===== config.mk =====
export PLATFORM = ihp-sg13g2
export DESIGN_NAME = hsv_core_axil_arbiter_flat
export DESIGN_NICKNAME = d
export VERILOG_FILES = /design/src/rtl/hsv_core_axil_arbiter_if.sv /design/src/rtl/hsv_core_axil_arbiter.sv /design/src/flat_wrapper.sv
export SDC_FILE = /design/constraint.sdc
export NUM_CORES = 1
export LEC_CHECK = 0
export ABC_AREA = 1
export BUFFER_PORTS_ARGS = -buffer_cell sg13g2_buf_2
export CAP_MARGIN = 20
export CORE_ASPECT_RATIO = 1.5
export CORE_MARGIN = 22
export CORE_UTILIZATION = 30
export CTS_CLUSTER_DIAMETER = 80
export DETAILED_ROUTE_END_ITERATION = 10
export HOLD_SLACK_MARGIN = 0.15
export PLACE_DENSITY = 0.72
export SYNTH_ARGS = -nofsm -noshare
export SYNTH_HDL_FRONTEND = slang
export SYNTH_SLANG_ARGS = --single-unit

===== constraint.sdc =====
create_clock -name clk_core -period 2.1 [get_ports clk_core]
set_input_delay 0.105 -clock clk_core [delete_from_list [all_inputs] [get_ports clk_core]]
set_output_delay 0.105 -clock clk_core [all_outputs]
set_load 0.01 [all_outputs]

===== src/rtl/hsv_core_axil_arbiter_if.sv =====
// AXI-Lite bus bundle shared by the core masters, the arbiter and the memory interconnect.
// Every channel: a source raises valid without waiting for ready, then holds valid and payload
// steady until the edge where valid and ready are both high.
interface axil_if #(
  parameter int ADDR_W = 32,
  parameter int DATA_W = 32
);
  logic [ADDR_W-1:0]   awaddr;
  logic [2:0]          awprot;
  logic                awvalid;
  logic                awready;
  logic [DATA_W-1:0]   wdata;
  logic [DATA_W/8-1:0] wstrb;
  logic                wvalid;
  logic                wready;
  logic [1:0]          bresp;
  logic                bvalid;
  logic                bready;
  logic [ADDR_W-1:0]   araddr;
  logic [2:0]          arprot;
  logic                arvalid;
  logic                arready;
  logic [DATA_W-1:0]   rdata;
  logic [1:0]          rresp;
  logic                rvalid;
  logic                rready;

  modport m (
    output awaddr, awprot, awvalid, input awready,
    output wdata, wstrb, wvalid, input wready,
    input bresp, bvalid, output bready,
    output araddr, arprot, arvalid, input arready,
    input rdata, rresp, rvalid, output rready
  );

  modport s (
    input awaddr, awprot, awvalid, output awready,
    input wdata, wstrb, wvalid, output wready,
    output bresp, bvalid, input bready,
    input araddr, arprot, arvalid, output arready,
    output rdata, rresp, rvalid, input rready
  );
endinterface


===== src/rtl/hsv_core_axil_arbiter.sv =====
// 2:1 AXI-Lite arbiter: round-robin per channel, in-order response routing through
// small id FIFOs that remember which master issued each outstanding request.
module hsv_core_axil_arbiter_route_fifo #(
  parameter int DEPTH = 4
) (
  input  logic clk,
  input  logic rst_n,
  input  logic push,
  input  logic push_id,
  input  logic pop,
  output logic full,
  output logic empty,
  output logic head
);
  localparam int PW = (DEPTH > 1) ? $clog2(DEPTH) : 1;
  localparam int CW = $clog2(DEPTH + 1);

  logic [DEPTH-1:0] ids_q, ids_d;
  logic [PW-1:0]    wptr_q, wptr_d, rptr_q, rptr_d;
  logic [CW-1:0]    cnt_q, cnt_d;

  assign full  = (cnt_q == CW'(DEPTH));
  assign empty = (cnt_q == '0);
  assign head  = ids_q[rptr_q];

  always_comb begin
    ids_d  = ids_q;
    wptr_d = wptr_q;
    rptr_d = rptr_q;
    cnt_d  = cnt_q;
    if (push) begin
      ids_d[wptr_q] = push_id;
      wptr_d = (wptr_q == PW'(DEPTH - 1)) ? '0 : wptr_q + PW'(1);
    end
    if (pop) begin
      rptr_d = (rptr_q == PW'(DEPTH - 1)) ? '0 : rptr_q + PW'(1);
    end
    if (push && !pop)      cnt_d = cnt_q + CW'(1);
    else if (!push && pop) cnt_d = cnt_q - CW'(1);
  end

  always_ff @(posedge clk or negedge rst_n) begin
    if (!rst_n) begin
      ids_q  <= '0;
      wptr_q <= '0;
      rptr_q <= '0;
      cnt_q  <= '0;
    end else begin
      ids_q  <= ids_d;
      wptr_q <= wptr_d;
      rptr_q <= rptr_d;
      cnt_q  <= cnt_d;
    end
  end
endmodule

module hsv_core_axil_arbiter #(
  parameter int MAX_PENDING = 4
) (
  input  logic clk_core,
  input  logic rst_core_n,
  axil_if.s    s0,
  axil_if.s    s1,
  axil_if.m    mem,
  output logic rd_owner,
  output logic wr_owner
);
  logic rd_lock_q, rd_lock_d, rd_grant_q, rd_grant_d, rd_last_q, rd_last_d;
  logic rd_own_q, rd_own_d, rd_sel, ar_hs, r_hs, rd_full, rd_empty, rd_head;
  logic wr_lock_q, wr_lock_d, wr_grant_q, wr_grant_d, wr_last_q, wr_last_d;
  logic wr_own_q, wr_own_d, wr_sel, aw_hs, w_hs, b_hs, wr_full, wr_empty, wr_head;
  logic aw_done_q, aw_done_d, w_done_q, w_done_d, wr_done;

  // ---------------- read address channel ----------------
  always_comb begin
    if (rd_lock_q)                       rd_sel = rd_grant_q;
    else if (s0.arvalid && s1.arvalid)   rd_sel = ~rd_last_q;
    else                                 rd_sel = s1.arvalid;
  end

  assign mem.arvalid = ~rd_full & (rd_sel ? s1.arvalid : s0.arvalid);
  assign mem.araddr  = rd_sel ? s1.araddr : s0.araddr;
  assign mem.arprot  = rd_sel ? s1.arprot : s0.arprot;
  assign ar_hs       = mem.arvalid & mem.arready;
  assign s0.arready  = ar_hs & ~rd_sel;
  assign s1.arready  = ar_hs & rd_sel;
  assign rd_owner    = (rd_lock_q | mem.arvalid) ? rd_sel : rd_own_q;

  // A presented but unaccepted AR freezes the grant so the payload stays stable.
  always_comb begin
    rd_lock_d  = rd_lock_q;
    rd_grant_d = rd_grant_q;
    rd_last_d  = rd_last_q;
    rd_own_d   = rd_own_q;
    if (ar_hs) begin
      rd_lock_d = 1'b0;
      rd_last_d = rd_sel;
      rd_own_d  = rd_sel;
    end else if (mem.arvalid) begin
      rd_lock_d  = 1'b1;
      rd_grant_d = rd_sel;
    end
  end

  // ---------------- read data channel ----------------
  assign s0.rvalid  = mem.rvalid & ~rd_empty & ~rd_head;
  assign s1.rvalid  = mem.rvalid & ~rd_empty & rd_head;
  assign s0.rdata   = mem.rdata;
  assign s1.rdata   = mem.rdata;
  assign s0.rresp   = mem.rresp;
  assign s1.rresp   = mem.rresp;
  assign mem.rready = ~rd_empty & (rd_head ? s1.rready : s0.rready);
  assign r_hs       = mem.rvalid & mem.rready;

  hsv_core_axil_arbiter_route_fifo #(.DEPTH(MAX_PENDING)) u_rd_fifo (
    .clk(clk_core), .rst_n(rst_core_n), .push(ar_hs), .push_id(rd_sel), .pop(r_hs),
    .full(rd_full), .empty(rd_empty), .head(rd_head)
  );

  // ---------------- write address/data channels ----------------
  always_comb begin
    if (wr_lock_q)
      wr_sel = wr_grant_q;
    else if ((s0.awvalid | s0.wvalid) && (s1.awvalid | s1.wvalid))
      wr_sel = ~wr_last_q;
    else
      wr_sel = s1.awvalid | s1.wvalid;
  end

  assign mem.awvalid = ~wr_full & ~aw_done_q & (wr_sel ? s1.awvalid : s0.awvalid);
  assign mem.awaddr  = wr_sel ? s1.awaddr : s0.awaddr;
  assign mem.awprot  = wr_sel ? s1.awprot : s0.awprot;
  assign mem.wvalid  = ~wr_full & ~w_done_q & (wr_sel ? s1.wvalid : s0.wvalid);
  assign mem.wdata   = wr_sel ? s1.wdata : s0.wdata;
  assign mem.wstrb   = wr_sel ? s1.wstrb : s0.wstrb;
  assign aw_hs       = mem.awvalid & mem.awready;
  assign w_hs        = mem.wvalid & mem.wready;
  assign s0.awready  = aw_hs & ~wr_sel;
  assign s1.awready  = aw_hs & wr_sel;
  assign s0.wready   = w_hs & ~wr_sel;
  assign s1.wready   = w_hs & wr_sel;
  assign wr_done     = (aw_done_q | aw_hs) & (w_done_q | w_hs);
  assign wr_owner    = (wr_lock_q | mem.awvalid | mem.wvalid) ? wr_sel : wr_own_q;

  // The grant holds until both AW and W have completed, in whichever order.
  always_comb begin
    wr_lock_d  = wr_lock_q;
    wr_grant_d = wr_grant_q;
    wr_last_d  = wr_last_q;
    wr_own_d   = wr_own_q;
    aw_done_d  = aw_done_q;
    w_done_d   = w_done_q;
    if (wr_done) begin
      wr_lock_d = 1'b0;
      aw_done_d = 1'b0;
      w_done_d  = 1'b0;
      wr_last_d = wr_sel;
      wr_own_d  = wr_sel;
    end else if (mem.awvalid | mem.wvalid | aw_done_q | w_done_q) begin
      wr_lock_d  = 1'b1;
      wr_grant_d = wr_sel;
      aw_done_d  = aw_done_q | aw_hs;
      w_done_d   = w_done_q | w_hs;
    end
  end

  // ---------------- write response channel ----------------
  assign s0.bvalid  = mem.bvalid & ~wr_empty & ~wr_head;
  assign s1.bvalid  = mem.bvalid & ~wr_empty & wr_head;
  assign s0.bresp   = mem.bresp;
  assign s1.bresp   = mem.bresp;
  assign mem.bready = ~wr_empty & (wr_head ? s1.bready : s0.bready);
  assign b_hs       = mem.bvalid & mem.bready;

  hsv_core_axil_arbiter_route_fifo #(.DEPTH(MAX_PENDING)) u_wr_fifo (
    .clk(clk_core), .rst_n(rst_core_n), .push(wr_done), .push_id(wr_sel), .pop(b_hs),
    .full(wr_full), .empty(wr_empty), .head(wr_head)
  );

  always_ff @(posedge clk_core or negedge rst_core_n) begin
    if (!rst_core_n) begin
      rd_lock_q  <= 1'b0;
      rd_grant_q <= 1'b0;
      rd_last_q  <= 1'b1;
      rd_own_q   <= 1'b0;
      wr_lock_q  <= 1'b0;
      wr_grant_q <= 1'b0;
      wr_last_q  <= 1'b1;
      wr_own_q   <= 1'b0;
      aw_done_q  <= 1'b0;
      w_done_q   <= 1'b0;
    end else begin
      rd_lock_q  <= rd_lock_d;
      rd_grant_q <= rd_grant_d;
      rd_last_q  <= rd_last_d;
      rd_own_q   <= rd_own_d;
      wr_lock_q  <= wr_lock_d;
      wr_grant_q <= wr_grant_d;
      wr_last_q  <= wr_last_d;
      wr_own_q   <= wr_own_d;
      aw_done_q  <= aw_done_d;
      w_done_q   <= w_done_d;
    end
  end

  // Responses may only arrive for requests that were issued through this arbiter.
  a_r_no_orphan: assert property (@(posedge clk_core) disable iff (!rst_core_n)
                                  !(mem.rvalid && rd_empty));
  a_b_no_orphan: assert property (@(posedge clk_core) disable iff (!rst_core_n)
                                  !(mem.bvalid && wr_empty));
endmodule


===== src/flat_wrapper.sv =====
// flat-port wrapper written by rule: the top's interface ports become plain ports
module hsv_core_axil_arbiter_flat 
#(
  parameter int MAX_PENDING = 4
)
  (clk_core, rst_core_n, rd_owner, wr_owner, s0_awaddr, s0_awprot, s0_awvalid, s0_awready, s0_wdata, s0_wstrb, s0_wvalid, s0_wready, s0_bresp, s0_bvalid, s0_bready, s0_araddr, s0_arprot, s0_arvalid, s0_arready, s0_rdata, s0_rresp, s0_rvalid, s0_rready, s1_awaddr, s1_awprot, s1_awvalid, s1_awready, s1_wdata, s1_wstrb, s1_wvalid, s1_wready, s1_bresp, s1_bvalid, s1_bready, s1_araddr, s1_arprot, s1_arvalid, s1_arready, s1_rdata, s1_rresp, s1_rvalid, s1_rready, mem_awaddr, mem_awprot, mem_awvalid, mem_awready, mem_wdata, mem_wstrb, mem_wvalid, mem_wready, mem_bresp, mem_bvalid, mem_bready, mem_araddr, mem_arprot, mem_arvalid, mem_arready, mem_rdata, mem_rresp, mem_rvalid, mem_rready);
  axil_if s0_i ();
  axil_if s1_i ();
  axil_if mem_i ();
  input  logic clk_core;
  input  logic rst_core_n;
  output logic rd_owner;
  output logic wr_owner;
  input wire logic [$bits(s0_i.awaddr)-1:0] s0_awaddr;
  input wire logic [$bits(s0_i.awprot)-1:0] s0_awprot;
  input wire logic [$bits(s0_i.awvalid)-1:0] s0_awvalid;
  output wire logic [$bits(s0_i.awready)-1:0] s0_awready;
  input wire logic [$bits(s0_i.wdata)-1:0] s0_wdata;
  input wire logic [$bits(s0_i.wstrb)-1:0] s0_wstrb;
  input wire logic [$bits(s0_i.wvalid)-1:0] s0_wvalid;
  output wire logic [$bits(s0_i.wready)-1:0] s0_wready;
  output wire logic [$bits(s0_i.bresp)-1:0] s0_bresp;
  output wire logic [$bits(s0_i.bvalid)-1:0] s0_bvalid;
  input wire logic [$bits(s0_i.bready)-1:0] s0_bready;
  input wire logic [$bits(s0_i.araddr)-1:0] s0_araddr;
  input wire logic [$bits(s0_i.arprot)-1:0] s0_arprot;
  input wire logic [$bits(s0_i.arvalid)-1:0] s0_arvalid;
  output wire logic [$bits(s0_i.arready)-1:0] s0_arready;
  output wire logic [$bits(s0_i.rdata)-1:0] s0_rdata;
  output wire logic [$bits(s0_i.rresp)-1:0] s0_rresp;
  output wire logic [$bits(s0_i.rvalid)-1:0] s0_rvalid;
  input wire logic [$bits(s0_i.rready)-1:0] s0_rready;
  input wire logic [$bits(s1_i.awaddr)-1:0] s1_awaddr;
  input wire logic [$bits(s1_i.awprot)-1:0] s1_awprot;
  input wire logic [$bits(s1_i.awvalid)-1:0] s1_awvalid;
  output wire logic [$bits(s1_i.awready)-1:0] s1_awready;
  input wire logic [$bits(s1_i.wdata)-1:0] s1_wdata;
  input wire logic [$bits(s1_i.wstrb)-1:0] s1_wstrb;
  input wire logic [$bits(s1_i.wvalid)-1:0] s1_wvalid;
  output wire logic [$bits(s1_i.wready)-1:0] s1_wready;
  output wire logic [$bits(s1_i.bresp)-1:0] s1_bresp;
  output wire logic [$bits(s1_i.bvalid)-1:0] s1_bvalid;
  input wire logic [$bits(s1_i.bready)-1:0] s1_bready;
  input wire logic [$bits(s1_i.araddr)-1:0] s1_araddr;
  input wire logic [$bits(s1_i.arprot)-1:0] s1_arprot;
  input wire logic [$bits(s1_i.arvalid)-1:0] s1_arvalid;
  output wire logic [$bits(s1_i.arready)-1:0] s1_arready;
  output wire logic [$bits(s1_i.rdata)-1:0] s1_rdata;
  output wire logic [$bits(s1_i.rresp)-1:0] s1_rresp;
  output wire logic [$bits(s1_i.rvalid)-1:0] s1_rvalid;
  input wire logic [$bits(s1_i.rready)-1:0] s1_rready;
  output wire logic [$bits(mem_i.awaddr)-1:0] mem_awaddr;
  output wire logic [$bits(mem_i.awprot)-1:0] mem_awprot;
  output wire logic [$bits(mem_i.awvalid)-1:0] mem_awvalid;
  input wire logic [$bits(mem_i.awready)-1:0] mem_awready;
  output wire logic [$bits(mem_i.wdata)-1:0] mem_wdata;
  output wire logic [$bits(mem_i.wstrb)-1:0] mem_wstrb;
  output wire logic [$bits(mem_i.wvalid)-1:0] mem_wvalid;
  input wire logic [$bits(mem_i.wready)-1:0] mem_wready;
  input wire logic [$bits(mem_i.bresp)-1:0] mem_bresp;
  input wire logic [$bits(mem_i.bvalid)-1:0] mem_bvalid;
  output wire logic [$bits(mem_i.bready)-1:0] mem_bready;
  output wire logic [$bits(mem_i.araddr)-1:0] mem_araddr;
  output wire logic [$bits(mem_i.arprot)-1:0] mem_arprot;
  output wire logic [$bits(mem_i.arvalid)-1:0] mem_arvalid;
  input wire logic [$bits(mem_i.arready)-1:0] mem_arready;
  input wire logic [$bits(mem_i.rdata)-1:0] mem_rdata;
  input wire logic [$bits(mem_i.rresp)-1:0] mem_rresp;
  input wire logic [$bits(mem_i.rvalid)-1:0] mem_rvalid;
  output wire logic [$bits(mem_i.rready)-1:0] mem_rready;
  assign s0_i.awaddr = s0_awaddr;
  assign s0_i.awprot = s0_awprot;
  assign s0_i.awvalid = s0_awvalid;
  assign s0_awready = s0_i.awready;
  assign s0_i.wdata = s0_wdata;
  assign s0_i.wstrb = s0_wstrb;
  assign s0_i.wvalid = s0_wvalid;
  assign s0_wready = s0_i.wready;
  assign s0_bresp = s0_i.bresp;
  assign s0_bvalid = s0_i.bvalid;
  assign s0_i.bready = s0_bready;
  assign s0_i.araddr = s0_araddr;
  assign s0_i.arprot = s0_arprot;
  assign s0_i.arvalid = s0_arvalid;
  assign s0_arready = s0_i.arready;
  assign s0_rdata = s0_i.rdata;
  assign s0_rresp = s0_i.rresp;
  assign s0_rvalid = s0_i.rvalid;
  assign s0_i.rready = s0_rready;
  assign s1_i.awaddr = s1_awaddr;
  assign s1_i.awprot = s1_awprot;
  assign s1_i.awvalid = s1_awvalid;
  assign s1_awready = s1_i.awready;
  assign s1_i.wdata = s1_wdata;
  assign s1_i.wstrb = s1_wstrb;
  assign s1_i.wvalid = s1_wvalid;
  assign s1_wready = s1_i.wready;
  assign s1_bresp = s1_i.bresp;
  assign s1_bvalid = s1_i.bvalid;
  assign s1_i.bready = s1_bready;
  assign s1_i.araddr = s1_araddr;
  assign s1_i.arprot = s1_arprot;
  assign s1_i.arvalid = s1_arvalid;
  assign s1_arready = s1_i.arready;
  assign s1_rdata = s1_i.rdata;
  assign s1_rresp = s1_i.rresp;
  assign s1_rvalid = s1_i.rvalid;
  assign s1_i.rready = s1_rready;
  assign mem_awaddr = mem_i.awaddr;
  assign mem_awprot = mem_i.awprot;
  assign mem_awvalid = mem_i.awvalid;
  assign mem_i.awready = mem_awready;
  assign mem_wdata = mem_i.wdata;
  assign mem_wstrb = mem_i.wstrb;
  assign mem_wvalid = mem_i.wvalid;
  assign mem_i.wready = mem_wready;
  assign mem_i.bresp = mem_bresp;
  assign mem_i.bvalid = mem_bvalid;
  assign mem_bready = mem_i.bready;
  assign mem_araddr = mem_i.araddr;
  assign mem_arprot = mem_i.arprot;
  assign mem_arvalid = mem_i.arvalid;
  assign mem_i.arready = mem_arready;
  assign mem_i.rdata = mem_rdata;
  assign mem_i.rresp = mem_rresp;
  assign mem_i.rvalid = mem_rvalid;
  assign mem_rready = mem_i.rready;
  hsv_core_axil_arbiter #(.MAX_PENDING(MAX_PENDING)) u_core (.clk_core(clk_core), .rst_core_n(rst_core_n), .s0(s0_i), .s1(s1_i), .mem(mem_i), .rd_owner(rd_owner), .wr_owner(wr_owner));
endmodule

==> load_flow_metrics.sql, run 1 <==
INSERT INTO impl_metrics (metric_group, metric, value, unit) VALUES
('status', 'outcome', 'finished, final reports clean', ''),
('routing', 'detail_route.wirelength', '28000', 'um'),
('timing', 'final.setup.tns', '0', 'ns'),
('global_route', 'initial_antenna_violation_count', '0', ''),
('placed_design', 'gp_congestion', '0.740', ''),
('finish', 'area.growth.synth_to_final', '51.2', '%'),
('routing', 'ant_nets', '0', ''),
('timing', 'report.final.setup_viol', '0', ''),
('clock_tree', 'postCtsResizedCells', '0', ''),
('die', 'core_area', '18600', 'sq um'),
('synthesis', 'postSynthNetCount', '672', ''),
('timing', 'slew_headroom', '88.2', '%'),
('clock_tree', 'clock_tree_from_tritoncts', 'done', ''),
('finish', 'nNetsFinal', '970', ''),
('worst_setup_path', 'worst-endpoint-arrival', '1.56', 'ns'),
('power_and_ir_drop', 'clockPowerShare', '10.3', '%'),
('finish', 'finish.utilization', '46.2', '%'),
('timing', 'final.min_clock_period', '1.67', 'ns'),
('placed_design', 'placedInstanceArea', '8380', 'sq um'),
('clock_tree', 'cts_max_level', '3', ''),
('routing', 'via_per_inst', '5.45', ''),
('timing', 'rsz0062_at_grt', 'no', ''),
('worst_hold_path', 'hold_path_class', 'input port to async pin', ''),
('die', 'die_h', '213', 'um'),
('synthesis', 'largest_area_contributor_in_the_netlist', 'sg13g2_mux2_1', ''),
('timing', 'achievable-frequency', '599', 'MHz'),
('die', 'initial_core_util', '30.5', '%'),
('power_and_ir_drop', 'comb_power_share', '61.2', '%'),
('clock_tree', 'clk_path_buf_depth', '2', ''),
('synthesis', 'sequential_share_of_the_synthesized_area', '27.6', '%'),
('timing', 'skew', '0.00258', 'ns'),
('clock_tree', 'clkTransAtPathRegs', '0.02', 'ns'),
('global_route', 'grt_util_all_layers', '10.7', '%'),
('finish', 'antenna-diode-count', '0', ''),
('global_route', 'global_route_wire_length_before_repair', '35500', 'um'),
('die', 'rows', '44', ''),
('placed_design', 'hpwlAfterDp', '25900', 'um'),
('clock_tree', 'setup_fix_buffers_added_after_clock_tree_synthesis', '0', ''),
('power_and_ir_drop', 'power.switching_fraction', '36.2', '%'),
('timing', 'worstMarginPinSlew', '0.297', 'ns'),
('synthesis', 'synth_top_area_share', '33.9', '%'),
('power_and_ir_drop', 'power.static_leakage', '681', 'nW'),
('placed_design', 'portBuffers', '351', ''),
('routing', 'post_drt_wl_per_cell', '39.8', 'um'),
('synthesis', 'ys_ff_latch', '32', ''),
('routing', 'detailedRoute.firstPassIterationCount', '4', ''),
('timing', 'fanout_violations', '0', ''),
('power_and_ir_drop', 'total_switching_power', '0.00171', 'W'),
('routing', 'number_of_design_rule_violations_left_after_detail_routing', '0', ''),
('finish', 'final_cell_mix', 'sg13g2_buf_2 (351), sg13g2_mux2_1 (106), sg13g2_nand2_1 (46)', ''),
('synthesis', 'post_synth_inst_count', '407', ''),
('finish', 'drive_above_1_share', '53.5', '%'),
('synthesis', 'yosysWarningCount', '1', ''),
('die', 'die_area', '33200', 'sq um'),
('finish', 'mostFrequentLayoutCell', 'sg13g2_buf_2', ''),
('clock_tree', 'holdBufCountCts', '0', ''),
('global_route', 'gr-total-overflow', '0', ''),
('routing', 'route.vias.total', '3829', ''),
('worst_setup_path', 'critical_path_required', '2.00', 'ns'),
('worst_setup_path', 'timing.setup.critical_path_class', 'flop to primary output', ''),
('die', 'n_tap_cell', '0', ''),
('die', 'ios', '460', ''),
('timing', 'finalCritPeriodShare', '79.5', '%'),
('routing', 'detailedRoute.firstIterationViolations', '199', ''),
('timing', 'final_max_slew_viol_count', '0', ''),
('worst_setup_path', 'critical_path.startpoint_type', 'flop', ''),
('clock_tree', 'tritoncts.num_buffers', '9', ''),
('run', 'cap_violations', '0', ''),
('power_and_ir_drop', 'design_internal_power', '0.00301', 'W'),
('power_and_ir_drop', 'cellPowerDensity', '549', 'nW/um^2'),
('synthesis', 'synth.distinct_cells', '23', '');
## power by group through the flow
| stage | clock network, W | registers (W) | logic, W |
|---|---|---|---|
| 6_report | 0.000483 | 0.00135 | 0.00288 |
| 5_1_grt | 0.000518 | 0.00137 | 0.00310 |
| 4_1_cts | 0.000492 | 0.00135 | 0.00291 |
| 3_5_place_dp | 0 | 0.00135 | 0.00289 |
| 3_3_place_gp | 0 | 0.00135 | 0.00287 |
| 2_1_floorplan | 0 | 0.00131 | 0.00184 |
## through the flow
step                      instances  setup slack, ns  total power (W)  hold WS, ns
after floorplan                 407            0.955          0.00316        0.202
after global placement          694            0.612          0.00422        0.210
after detailed placement        694            0.551          0.00425        0.210
after CTS                       703            0.429          0.00474        0.193
after global routing            703            0.311          0.00499        0.203
final                           703            0.431          0.00471        0.196
## cell usage after synthesis
cell and n:
sg13g2_buf_2 1, sg13g2_mux2_1 106, sg13g2_nand2b_1 5, sg13g2_nor2b_1 4, sg13g2_nand4_1 1, sg13g2_buf_1 84, sg13g2_buf_4 1, sg13g2_nor2_2 3
sg13g2_a21oi_1 11, sg13g2_dfrbpq_1 32, sg13g2_inv_1 27, sg13g2_buf_8 1, sg13g2_nand2_2 8, sg13g2_nor2_1 22, sg13g2_nand2_1 46, sg13g2_xnor2_1 10
sg13g2_xor2_1 2, sg13g2_inv_4 2, sg13g2_nand3_1 15, sg13g2_a21oi_2 1, sg13g2_a21o_1 3, sg13g2_o21ai_1 20, sg13g2_inv_2 2
## registers in the layout, summed over array words and instances (netlist names), 2 cells and up
signal and cells:
u_core.u_rd_fifo.ids_q 4, u_core.u_wr_fifo.ids_q 4, u_core.u_rd_fifo.cnt_q 3, u_core.u_wr_fifo.cnt_q 3
u_core.u_rd_fifo.rptr_q 2, u_core.u_rd_fifo.wptr_q 2, u_core.u_wr_fifo.rptr_q 2, u_core.u_wr_fifo.wptr_q 2
## kinds of logic (layout without fill, tap and decap cells)
family | Yosys count | after routing | synth area share (%)
buf+inv | 118 | 414 | 14.8
mux | 106 | 106 | 33.9
simple gates | 104 | 104 | 14.8
compound gates | 35 | 35 | 5.88
flops | 32 | 32 | 27.6
xor+xnor | 12 | 12 | 3.07
## worst paths after layout
| path | startpoint | endpoint | slack [ns] | cells past startpoint |
|---|---|---|---|---|
| worst max-delay path | u_core.wr_lock_q | mem_awaddr[22] | 0.43 | 8 |
| worst min-delay path | rst_core_n | u_core.u_rd_fifo.rptr_q[1] | 0.20 | 1 |
| worst max register to register | u_core.rd_lock_q | u_core.u_rd_fifo.cnt_q[0] | 0.52 | 11 |
| worst min register to register | u_core.u_wr_fifo.wptr_q[0] | u_core.u_wr_fifo.wptr_q[0] | 0.29 | 1 |
| max in group asynchronous | rst_core_n | u_core.u_rd_fifo.cnt_q[1] | 1.36 | 3 |
| min in group clk_core | mem_wready | u_core.w_done_q | 0.20 | 3 |
## worst max-delay path, cell delays in order (launching register included)
cell	delay, ns
sg13g2_dfrbpq_1	0.18
sg13g2_nor2_1	0.09
sg13g2_nand2_2	0.07
sg13g2_nand2_2	0.07
sg13g2_buf_1	0.17
sg13g2_buf_1	0.24
sg13g2_buf_1	0.27
sg13g2_mux2_1	0.22
sg13g2_buf_2	0.09
## per-layer routing
metal   wire length (um)  GRT usage (%)
Metal5               149          0.195
Metal4              1870           1.46
Metal3             12800           16.1
Metal2             13200           26.4
## area by class of cell
class                      instances  area [sq um]
clock buffer                       9           212
fill                            1179         10000
inverter                          31           183
multi-input combinational        257          3270
sequential                        32          1570
timing repair buffer             374          3350
No activity file was read; power rests on OpenSTA's default activity.
==> run 2, diff against run 1 <==
--- a/config.mk
+++ b/config.mk
@@ -5,7 +5,7 @@
 export SDC_FILE = /design/constraint.sdc
 export NUM_CORES = 1
 export LEC_CHECK = 0
-export ABC_AREA = 1
+export ABC_AREA = 0
 export BUFFER_PORTS_ARGS = -buffer_cell sg13g2_buf_2
 export CAP_MARGIN = 20
 export CORE_ASPECT_RATIO = 1.5
@@ -14,7 +14,7 @@
 export CTS_CLUSTER_DIAMETER = 80
 export DETAILED_ROUTE_END_ITERATION = 10
 export HOLD_SLACK_MARGIN = 0.15
-export PLACE_DENSITY = 0.72
+export PLACE_DENSITY = 0.71
 export SYNTH_ARGS = -nofsm -noshare
 export SYNTH_HDL_FRONTEND = slang
 export SYNTH_SLANG_ARGS = --single-unit
==> constraint.sdc (replaced) <==
create_clock -name clk_core -period 1.7 [get_ports clk_core]
set_input_delay 0.085 -clock clk_core [delete_from_list [all_inputs] [get_ports clk_core]]
set_output_delay 0.085 -clock clk_core [all_outputs]
set_load 0.01 [all_outputs]
==> load_flow_metrics.sql, run 2 <==
INSERT INTO impl_metrics (metric_group, metric, value, unit) VALUES
('status', 'outcome', 'finished, final reports clean', ''),
('clock_tree', 'setup_fix_buffers_added_after_clock_tree_synthesis', '0', ''),
('clock_tree', 'clkTransAtPathRegs', '0.02', 'ns'),
('power_and_ir_drop', 'clockPowerShare', '10.1', '%'),
('routing', 'detailroute.wirelength.metal4', '678', 'um'),
('timing', 'final.setup.tns', '0', 'ns'),
('timing', 'achievable-frequency', '654', 'MHz'),
('worst_setup_path', 'reg2reg_depth', '6', ''),
('worst_setup_path', 'cp-end-kind', 'primary output', ''),
('power_and_ir_drop', 'total_switching_power', '0.00201', 'W'),
('timing', 'worstMarginPinSlew', '0.315', 'ns'),
('placed_design', 'hpwlAfterDp', '22400', 'um'),
('worst_setup_path', 'critical_path.startpoint_type', 'flop', ''),
('die', 'n_tap_cell', '0', ''),
('worst_setup_path', 'worst-endpoint-arrival', '1.44', 'ns'),
('synthesis', 'post_synth_inst_count', '382', ''),
('clock_tree', 'clk_path_buf_depth', '2', ''),
('synthesis', 'ys_ff_latch', '32', ''),
('routing', 'via_per_inst', '5.57', ''),
('power_and_ir_drop', 'comb_power_share', '60.1', '%'),
('global_route', 'grt_util_all_layers', '9.00', '%'),
('routing', 'ant_nets', '0', ''),
('worst_setup_path', 'worstPathMaxFanout', '8', ''),
('worst_setup_path', 'critical_path_required', '1.62', 'ns'),
('synthesis', 'largest_area_contributor_in_the_netlist', 'sg13g2_mux2_1', ''),
('die', 'initial_core_util', '30.3', '%'),
('routing', 'detailedRoute.firstPassIterationCount', '4', ''),
('worst_hold_path', 'hold_path_class', 'input port to async pin', ''),
('worst_setup_path', 'startpoint', 'u_core.wr_lock_q', ''),
('finish', 'mostFrequentLayoutCell', 'sg13g2_buf_2', ''),
('global_route', 'vias_in_the_first_global_route', '3819', ''),
('placed_design', 'gp_congestion', '0.672', ''),
('power_and_ir_drop', 'power.static_leakage', '731', 'nW'),
('synthesis', 'synth.most_common_cell', 'sg13g2_mux2_1', ''),
('placed_design', 'portBuffers', '351', ''),
('worst_setup_path', 'timing.setup.critical_path_class', 'flop to primary output', ''),
('routing', 'detail_route.wirelength', '24500', 'um'),
('die', 'die_h', '215', 'um'),
('finish', 'nNetsFinal', '943', ''),
('clock_tree', 'clkLatencyLatePin', '0.17', 'ns'),
('timing', 'slew_headroom', '87.5', '%'),
('worst_setup_path', 'worst_setup_path_endpoint', 'mem_wdata[22]', ''),
('die', 'rows', '45', ''),
('routing', 'metal3_routed_wl', '11200', 'um'),
('clock_tree', 'clock_tree_from_tritoncts', 'done', ''),
('routing', 'route.vias.total', '3764', ''),
('routing', 'wirelength_metal2', '12700', 'um'),
('finish', 'final_cell_mix', 'sg13g2_buf_2 (356), sg13g2_mux2_1 (119), sg13g2_dfrbpq_1 (32)', ''),
('power_and_ir_drop', 'sequentialPowerShare', '29.8', '%'),
('die', 'core_area', '19400', 'sq um'),
('clock_tree', 'cts_max_level', '3', ''),
('run', 'cap_violations', '0', ''),
('finish', 'antenna-diode-count', '0', ''),
('timing', 'fanout_violations', '0', ''),
('finish', 'largest_registers', 'u_core.u_rd_fifo.ids_q: 4 flops, u_core.u_wr_fifo.ids_q: 4 flops', ''),
('power_and_ir_drop', 'design_internal_power', '0.00386', 'W'),
('timing', 'skew', '0.00377', 'ns'),
('global_route', 'gr-total-overflow', '0', ''),
('routing', 'number_of_design_rule_violations_left_after_detail_routing', '0', ''),
('worst_setup_path', 'setup.reg_to_reg.worst_slack', '0.27', 'ns'),
('power_and_ir_drop', 'power.switching_fraction', '34.3', '%'),
('power_and_ir_drop', 'max-vdd-ir-drop', '0.00533', 'V'),
('clock_tree', 'cts-root-buf', 'sg13g2_buf_8', ''),
('finish', 'fillers', '1204', ''),
('synthesis', 'yosysWarningCount', '1', ''),
('clock_tree', 'tritoncts.num_buffers', '9', ''),
('clock_tree', 'cts.sink_count', '32', ''),
('synthesis', 'postSynthAreaPerCell', '15.4', 'sq um'),
('die', 'ios', '460', ''),
('timing', 'setup_slack', '0.170', 'ns'),
('clock_tree', 'postCtsResizedCells', '0', ''),
('global_route', 'grt_max_degree', '9', ''),
('global_route', 'global_route_wire_length_before_repair', '32100', 'um'),
('synthesis', 'sequential_share_of_the_synthesized_area', '26.7', '%'),
('timing', 'final_max_slew_viol_count', '0', ''),
('die', 'die_area', '34100', 'sq um'),
('routing', 'post_drt_wl_per_cell', '36.3', 'um'),
('finish', 'area.growth.synth_to_final', '48.1', '%'),
('clock_tree', 'holdBufCountCts', '0', ''),
('synthesis', 'synth_area', '5880', 'sq um'),
('global_route', 'initial_antenna_violation_count', '0', ''),
('routing', 'detailedRoute.firstIterationViolations', '177', ''),
('die', 'die_extent_in_x', '158', 'um'),
('synthesis', 'synth.distinct_cells', '31', ''),
('timing', 'finalCritPeriodShare', '90.0', '%'),
('synthesis', 'synthFlopType', 'sg13g2_dfrbpq_1', ''),
('timing', 'final.min_clock_period', '1.53', 'ns'),
('timing', 'hold_viol_final', '0', ''),
('power_and_ir_drop', 'cellPowerDensity', '674', 'nW/um^2'),
('synthesis', 'synth_top_area_share', '36.7', '%'),
('placed_design', 'pre_cts_setup_slack', '0.239', 'ns'),
('timing', 'rsz0062_at_grt', 'no', ''),
('timing', 'report.final.setup_viol', '0', ''),
('finish', 'drive_above_1_share', '54.9', '%'),
('synthesis', 'netlist_top_cells_area', 'sg13g2_mux2_1 (37%), sg13g2_dfrbpq_1 (27%), sg13g2_buf_1 (9.5%)', ''),
('worst_setup_path', 'worst_reg2reg_endpoint', 'u_core.u_wr_fifo.cnt_q[2]', ''),
('synthesis', 'most_frequent_cells_after_synthesis', 'sg13g2_mux2_1 (119), sg13g2_buf_1 (77), sg13g2_dfrbpq_1 (32)', ''),
('synthesis', 'postSynthNetCount', '647', ''),
('worst_setup_path', 'worst_r2r_startpoint', 'u_core.wr_lock_q', '');
run 2: cell types whose count changed in the layout (fill, tap and decap cells not counted), moves of 5 or more:
cell / change
sg13g2_nand2_1: -34
sg13g2_inv_1: -16
sg13g2_mux2_1: +13
sg13g2_o21ai_1: -11
sg13g2_nor2_1: -10
sg13g2_nand2_2: -8
sg13g2_nand3_1: -8
sg13g2_nor2b_1: +7
sg13g2_nor3_1: +6
sg13g2_and2_1: +5
sg13g2_buf_2: +5
sg13g2_or2_1: +5
run 2: kinds of logic after synthesis:
logic type | synth area share (%)
XOR/XNOR | 2.96
AND/OR/NAND/NOR | 11.5
AO/OA/AOI/OAI | 6.38
multiplexers | 38.0
buffers and inverters | 14.5
flip-flops | 26.7
run 2: area by class of cell:
class	count	area, sq um	share of cell area [%]
clock buffers	9	212	2.44
inverters	11	59.9	0.687
multi-input cells	244	3460	39.7
flip-flops and latches	32	1570	18.0
repair buffers	380	3410	39.2
run 2: how the worst min path moves through the flow:
| stage | start | endpoint | slack [ns] | depth (start not counted) |
|---|---|---|---|---|
| after floorplan | rst_core_n | u_core.aw_done_q | 0.18 | 0 |
| after global routing | rst_core_n | u_core.u_rd_fifo.cnt_q[2] | 0.16 | 1 |
| final | rst_core_n | u_core.rd_lock_q | 0.16 | 1 |
| after detailed placement | mem_rdata[13] | s0_rdata[13] | 0.17 | 0 |
| after CTS | rst_core_n | u_core.u_rd_fifo.cnt_q[1] | 0.16 | 1 |
| after global placement | mem_rdata[13] | s0_rdata[13] | 0.17 | 0 |
run 2: metal layers:
metal	track usage [%]	part of all wire [%]	vias up
Metal2	21.9	52	1769
Metal1	-	-	1876
Metal3	14.2	45	119
Metal5	0	0	-
Metal4	0.811	2.8	0
run 2: critical path, cell delays in order, from the launching register on:
cell,delay [ns]
sg13g2_dfrbpq_1,0.21
sg13g2_nor2b_1,0.11
sg13g2_a21o_1,0.20
sg13g2_buf_1,0.19
sg13g2_buf_1,0.24
sg13g2_mux2_1,0.22
sg13g2_buf_2,0.10
run 2: power groups by stage:
stage	registers (W)	clock network [W]	logic [W]
floorplan	0.00166	0	0.00243
global placement	0.00174	0	0.00345
detailed placement	0.00176	0	0.00354
CTS	0.00175	0.000606	0.00355
global route	0.00178	0.000632	0.00378
finish	0.00175	0.000594	0.00353
run 2: stage by stage:
step                      instances  total power (W)  utilization, %  cell area (sq um)  hold WS [ns]
after floorplan                 382          0.00410               -               5880         0.182
after global placement          667          0.00519            43.7               8500         0.170
after detailed placement        667          0.00529            43.7               8500         0.170
after CTS                       676          0.00590            44.8               8710         0.159
after global routing            676          0.00619            44.8               8710         0.163
final                           676          0.00587            44.8               8710         0.165
==> run 3, diff against run 2 <==
--- a/config.mk
+++ b/config.mk
@@ -15,6 +15,7 @@
 export DETAILED_ROUTE_END_ITERATION = 10
 export HOLD_SLACK_MARGIN = 0.15
 export PLACE_DENSITY = 0.71
+export SETUP_SLACK_MARGIN = 0.2
 export SYNTH_ARGS = -nofsm -noshare
 export SYNTH_HDL_FRONTEND = slang
 export SYNTH_SLANG_ARGS = --single-unit
==> load_flow_metrics.sql, run 3 (synthesis gave the netlist of run 2 again) <==
INSERT INTO impl_metrics (metric_group, metric, value, unit) VALUES
('power_and_ir_drop', 'cellPowerDensity', '675', 'nW/um^2'),
('timing', 'final.setup.tns', '0', 'ns'),
('worst_setup_path', 'critical_path.startpoint_type', 'flop', ''),
('clock_tree', 'clk_path_buf_depth', '2', ''),
('clock_tree', 'cts_max_level', '3', ''),
('finish', 'finish.utilization', '45.2', '%'),
('timing', 'fanout_violations', '0', ''),
('finish', 'antenna-diode-count', '0', ''),
('worst_setup_path', 'critPathSlowestCell', 'sg13g2_dfrbpq_1', ''),
('finish', 'final_cell_mix', 'sg13g2_buf_2 (365), sg13g2_mux2_1 (119), sg13g2_dfrbpq_1 (32)', ''),
('global_route', 'grt_util_all_layers', '9.00', '%'),
('placed_design', 'placedInstanceArea', '8500', 'sq um'),
('run', 'cap_violations', '0', ''),
('timing', 'achievable-frequency', '716', 'MHz'),
('power_and_ir_drop', 'total_switching_power', '0.00202', 'W'),
('die', 'die_extent_in_x', '158', 'um'),
('routing', 'detailedRoute.firstIterationViolations', '189', ''),
('worst_setup_path', 'critical_path_max_stage_delay', '0.21', 'ns'),
('power_and_ir_drop', 'power.static_leakage', '728', 'nW'),
('placed_design', 'pre_cts_setup_slack', '0.239', 'ns'),
('finish', 'drive_above_1_share', '55.9', '%'),
('placed_design', 'hpwlAfterDp', '22400', 'um'),
('die', 'die_h', '215', 'um'),
('die', 'core_area', '19400', 'sq um'),
('clock_tree', 'cts.sink_count', '32', ''),
('die', 'initial_core_util', '30.3', '%'),
('clock_tree', 'clkTransAtPathRegs', '0.02', 'ns'),
('timing', 'setup_slack', '0.303', 'ns'),
('die', 'rows', '45', ''),
('power_and_ir_drop', 'comb_power_share', '60.5', '%'),
('die', 'n_tap_cell', '0', ''),
('die', 'ios', '460', ''),
('placed_design', 'gp_congestion', '0.672', ''),
('worst_setup_path', 'worst-endpoint-arrival', '1.31', 'ns'),
('status', 'outcome', 'finished, final reports clean', ''),
('worst_hold_path', 'hold_path_class', 'input port to async pin', ''),
('timing', 'final.min_clock_period', '1.40', 'ns'),
('timing', 'report.final.setup_viol', '0', ''),
('clock_tree', 'clock_tree_from_tritoncts', 'done', ''),
('global_route', 'gr-total-overflow', '0', ''),
('timing', 'final_max_slew_viol_count', '0', ''),
('finish', 'area.growth.synth_to_final', '49.2', '%'),
('routing', 'detailedRoute.firstPassIterationCount', '4', ''),
('routing', 'route.vias.total', '3784', ''),
('timing', 'skew', '0.00258', 'ns'),
('global_route', 'grt_max_degree', '9', ''),
('timing', 'slew_headroom', '88.2', '%'),
('timing', 'rsz0062_at_grt', 'no', ''),
('worst_setup_path', 'critical-path-top-cell-by-count', 'sg13g2_buf_2', ''),
('clock_tree', 'tritoncts.num_buffers', '9', ''),
('routing', 'post_drt_wl_per_cell', '36.1', 'um'),
('worst_setup_path', 'critical_path_required', '1.62', 'ns'),
('worst_setup_path', 'timing.setup.critical_path_class', 'flop to primary output', ''),
('worst_setup_path', 'worstPathMaxFanout', '8', ''),
('global_route', 'vias_in_the_first_global_route', '3819', ''),
('global_route', 'initial_antenna_violation_count', '0', ''),
('worst_setup_path', 'timing.critical_path.cells', 'nor2b_1 -> a21o_1 -> buf_2 -> buf_2 -> mux2_1 -> buf_2', ''),
('power_and_ir_drop', 'power.switching_fraction', '34.2', '%'),
('timing', 'hold_slack', '0.168', 'ns'),
('clock_tree', 'clkLatencyLatePin', '0.17', 'ns'),
('global_route', 'grt-busiest-layer', 'Metal2', ''),
('die', 'die_area', '34100', 'sq um'),
('clock_tree', 'holdBufCountCts', '0', ''),
('routing', 'detail_route.wirelength', '24600', 'um'),
('worst_setup_path', 'startpoint', 'u_core.wr_lock_q', ''),
('finish', 'largest_registers', 'u_core.u_rd_fifo.ids_q: 4 flops, u_core.u_wr_fifo.ids_q: 4 flops', ''),
('timing', 'worstMarginPinSlew', '0.296', 'ns'),
('finish', 'postLayoutCellArea', '8770', 'sq um'),
('global_route', 'global_route_wire_length_before_repair', '32100', 'um'),
('worst_setup_path', 'cp-end-kind', 'primary output', ''),
('global_route', 'global_route.usage.metal4', '0.811', '%'),
('power_and_ir_drop', 'design_internal_power', '0.00390', 'W'),
('power_and_ir_drop', 'sequentialPowerShare', '29.5', '%'),
('worst_setup_path', 'worst_r2r_startpoint', 'u_core.wr_lock_q', ''),
('global_route', 'grt_use_metal3', '14.2', '%'),
('routing', 'number_of_design_rule_violations_left_after_detail_routing', '0', ''),
('timing', 'finalCritPeriodShare', '82.2', '%'),
('finish', 'nNetsFinal', '949', ''),
('clock_tree', 'cts-root-buf', 'sg13g2_buf_8', ''),
('routing', 'via_per_inst', '5.55', ''),
('timing', 'hold_viol_final', '0', ''),
('finish', 'mostFrequentLayoutCell', 'sg13g2_buf_2', ''),
('power_and_ir_drop', 'clockPowerShare', '10.0', '%'),
('power_and_ir_drop', 'max-vdd-ir-drop', '0.00533', 'V'),
('placed_design', 'portBuffers', '351', ''),
('global_route', 'global_route.usage.metal2', '21.9', '%'),
('routing', 'ant_nets', '0', '');
-- run 3: power by group through the flow --
stage	combinational [W]	clock, W	sequential [W]
finish	0.00358	0.000592	0.00175
global route	0.00383	0.000632	0.00178
CTS	0.00356	0.000606	0.00175
detailed placement	0.00354	0	0.00176
global placement	0.00345	0	0.00174
floorplan	0.00243	0	0.00166
-- run 3: stage by stage --
step / cells / power, W
after floorplan: 382 / 0.00410
after global routing: 682 / 0.00624
after global placement: 667 / 0.00519
after detailed placement: 667 / 0.00529
final: 682 / 0.00592
after CTS: 676 / 0.00591
-- run 3: worst max-delay path: cells and delay by family, from the launching register on --
kind	cells	cell delay, ns
DFF	1	0.21
muxes	1	0.19
AOI/OAI and AO/OA	1	0.20
and+or+nand+nor	1	0.11
buffers and inverters	3	0.43
-- run 3: per-layer routing --
metal	up-vias	part of all wire, %	wire [um]
Metal1	1886	-	-
Metal2	1778	52	12700
Metal3	120	45	11200
Metal4	0	2.8	689
Metal5	-	0	0
-- run 3: layout make-up --
| type | instances | area, sq um |
|---|---|---|
| fillers | 1202 | 10700 |
| repair buffers | 386 | 3470 |
| multi-input cells | 244 | 3460 |
| flip-flops and latches | 32 | 1570 |
| clock buffers | 9 | 212 |
| inverters | 11 | 59.9 |
-- run 3: timing repair --
| item | CTS | global route |
|---|---|---|
| gates resized for setup | 2 | 7 |
| endpoints found under the setup margin | 10 | 63 |
| setup buffers | 0 | 6 |
| pin swaps | 0 | 4 |
-- run 3: path summary, 6_finish.rpt --
kind                            depth (start not counted)                         end  slack (ns)
worst max-delay path                                    6               mem_wdata[22]        0.30
min in group clk_core                                   0                s0_rdata[13]        0.17
worst min-delay path                                    1            u_core.rd_lock_q        0.17
worst min register to register                          1  u_core.u_wr_fifo.rptr_q[1]        0.29
worst max register to register                          6   u_core.u_wr_fifo.cnt_q[2]        0.30
max in group asynchronous                               3   u_core.u_wr_fifo.ids_q[0]        1.09
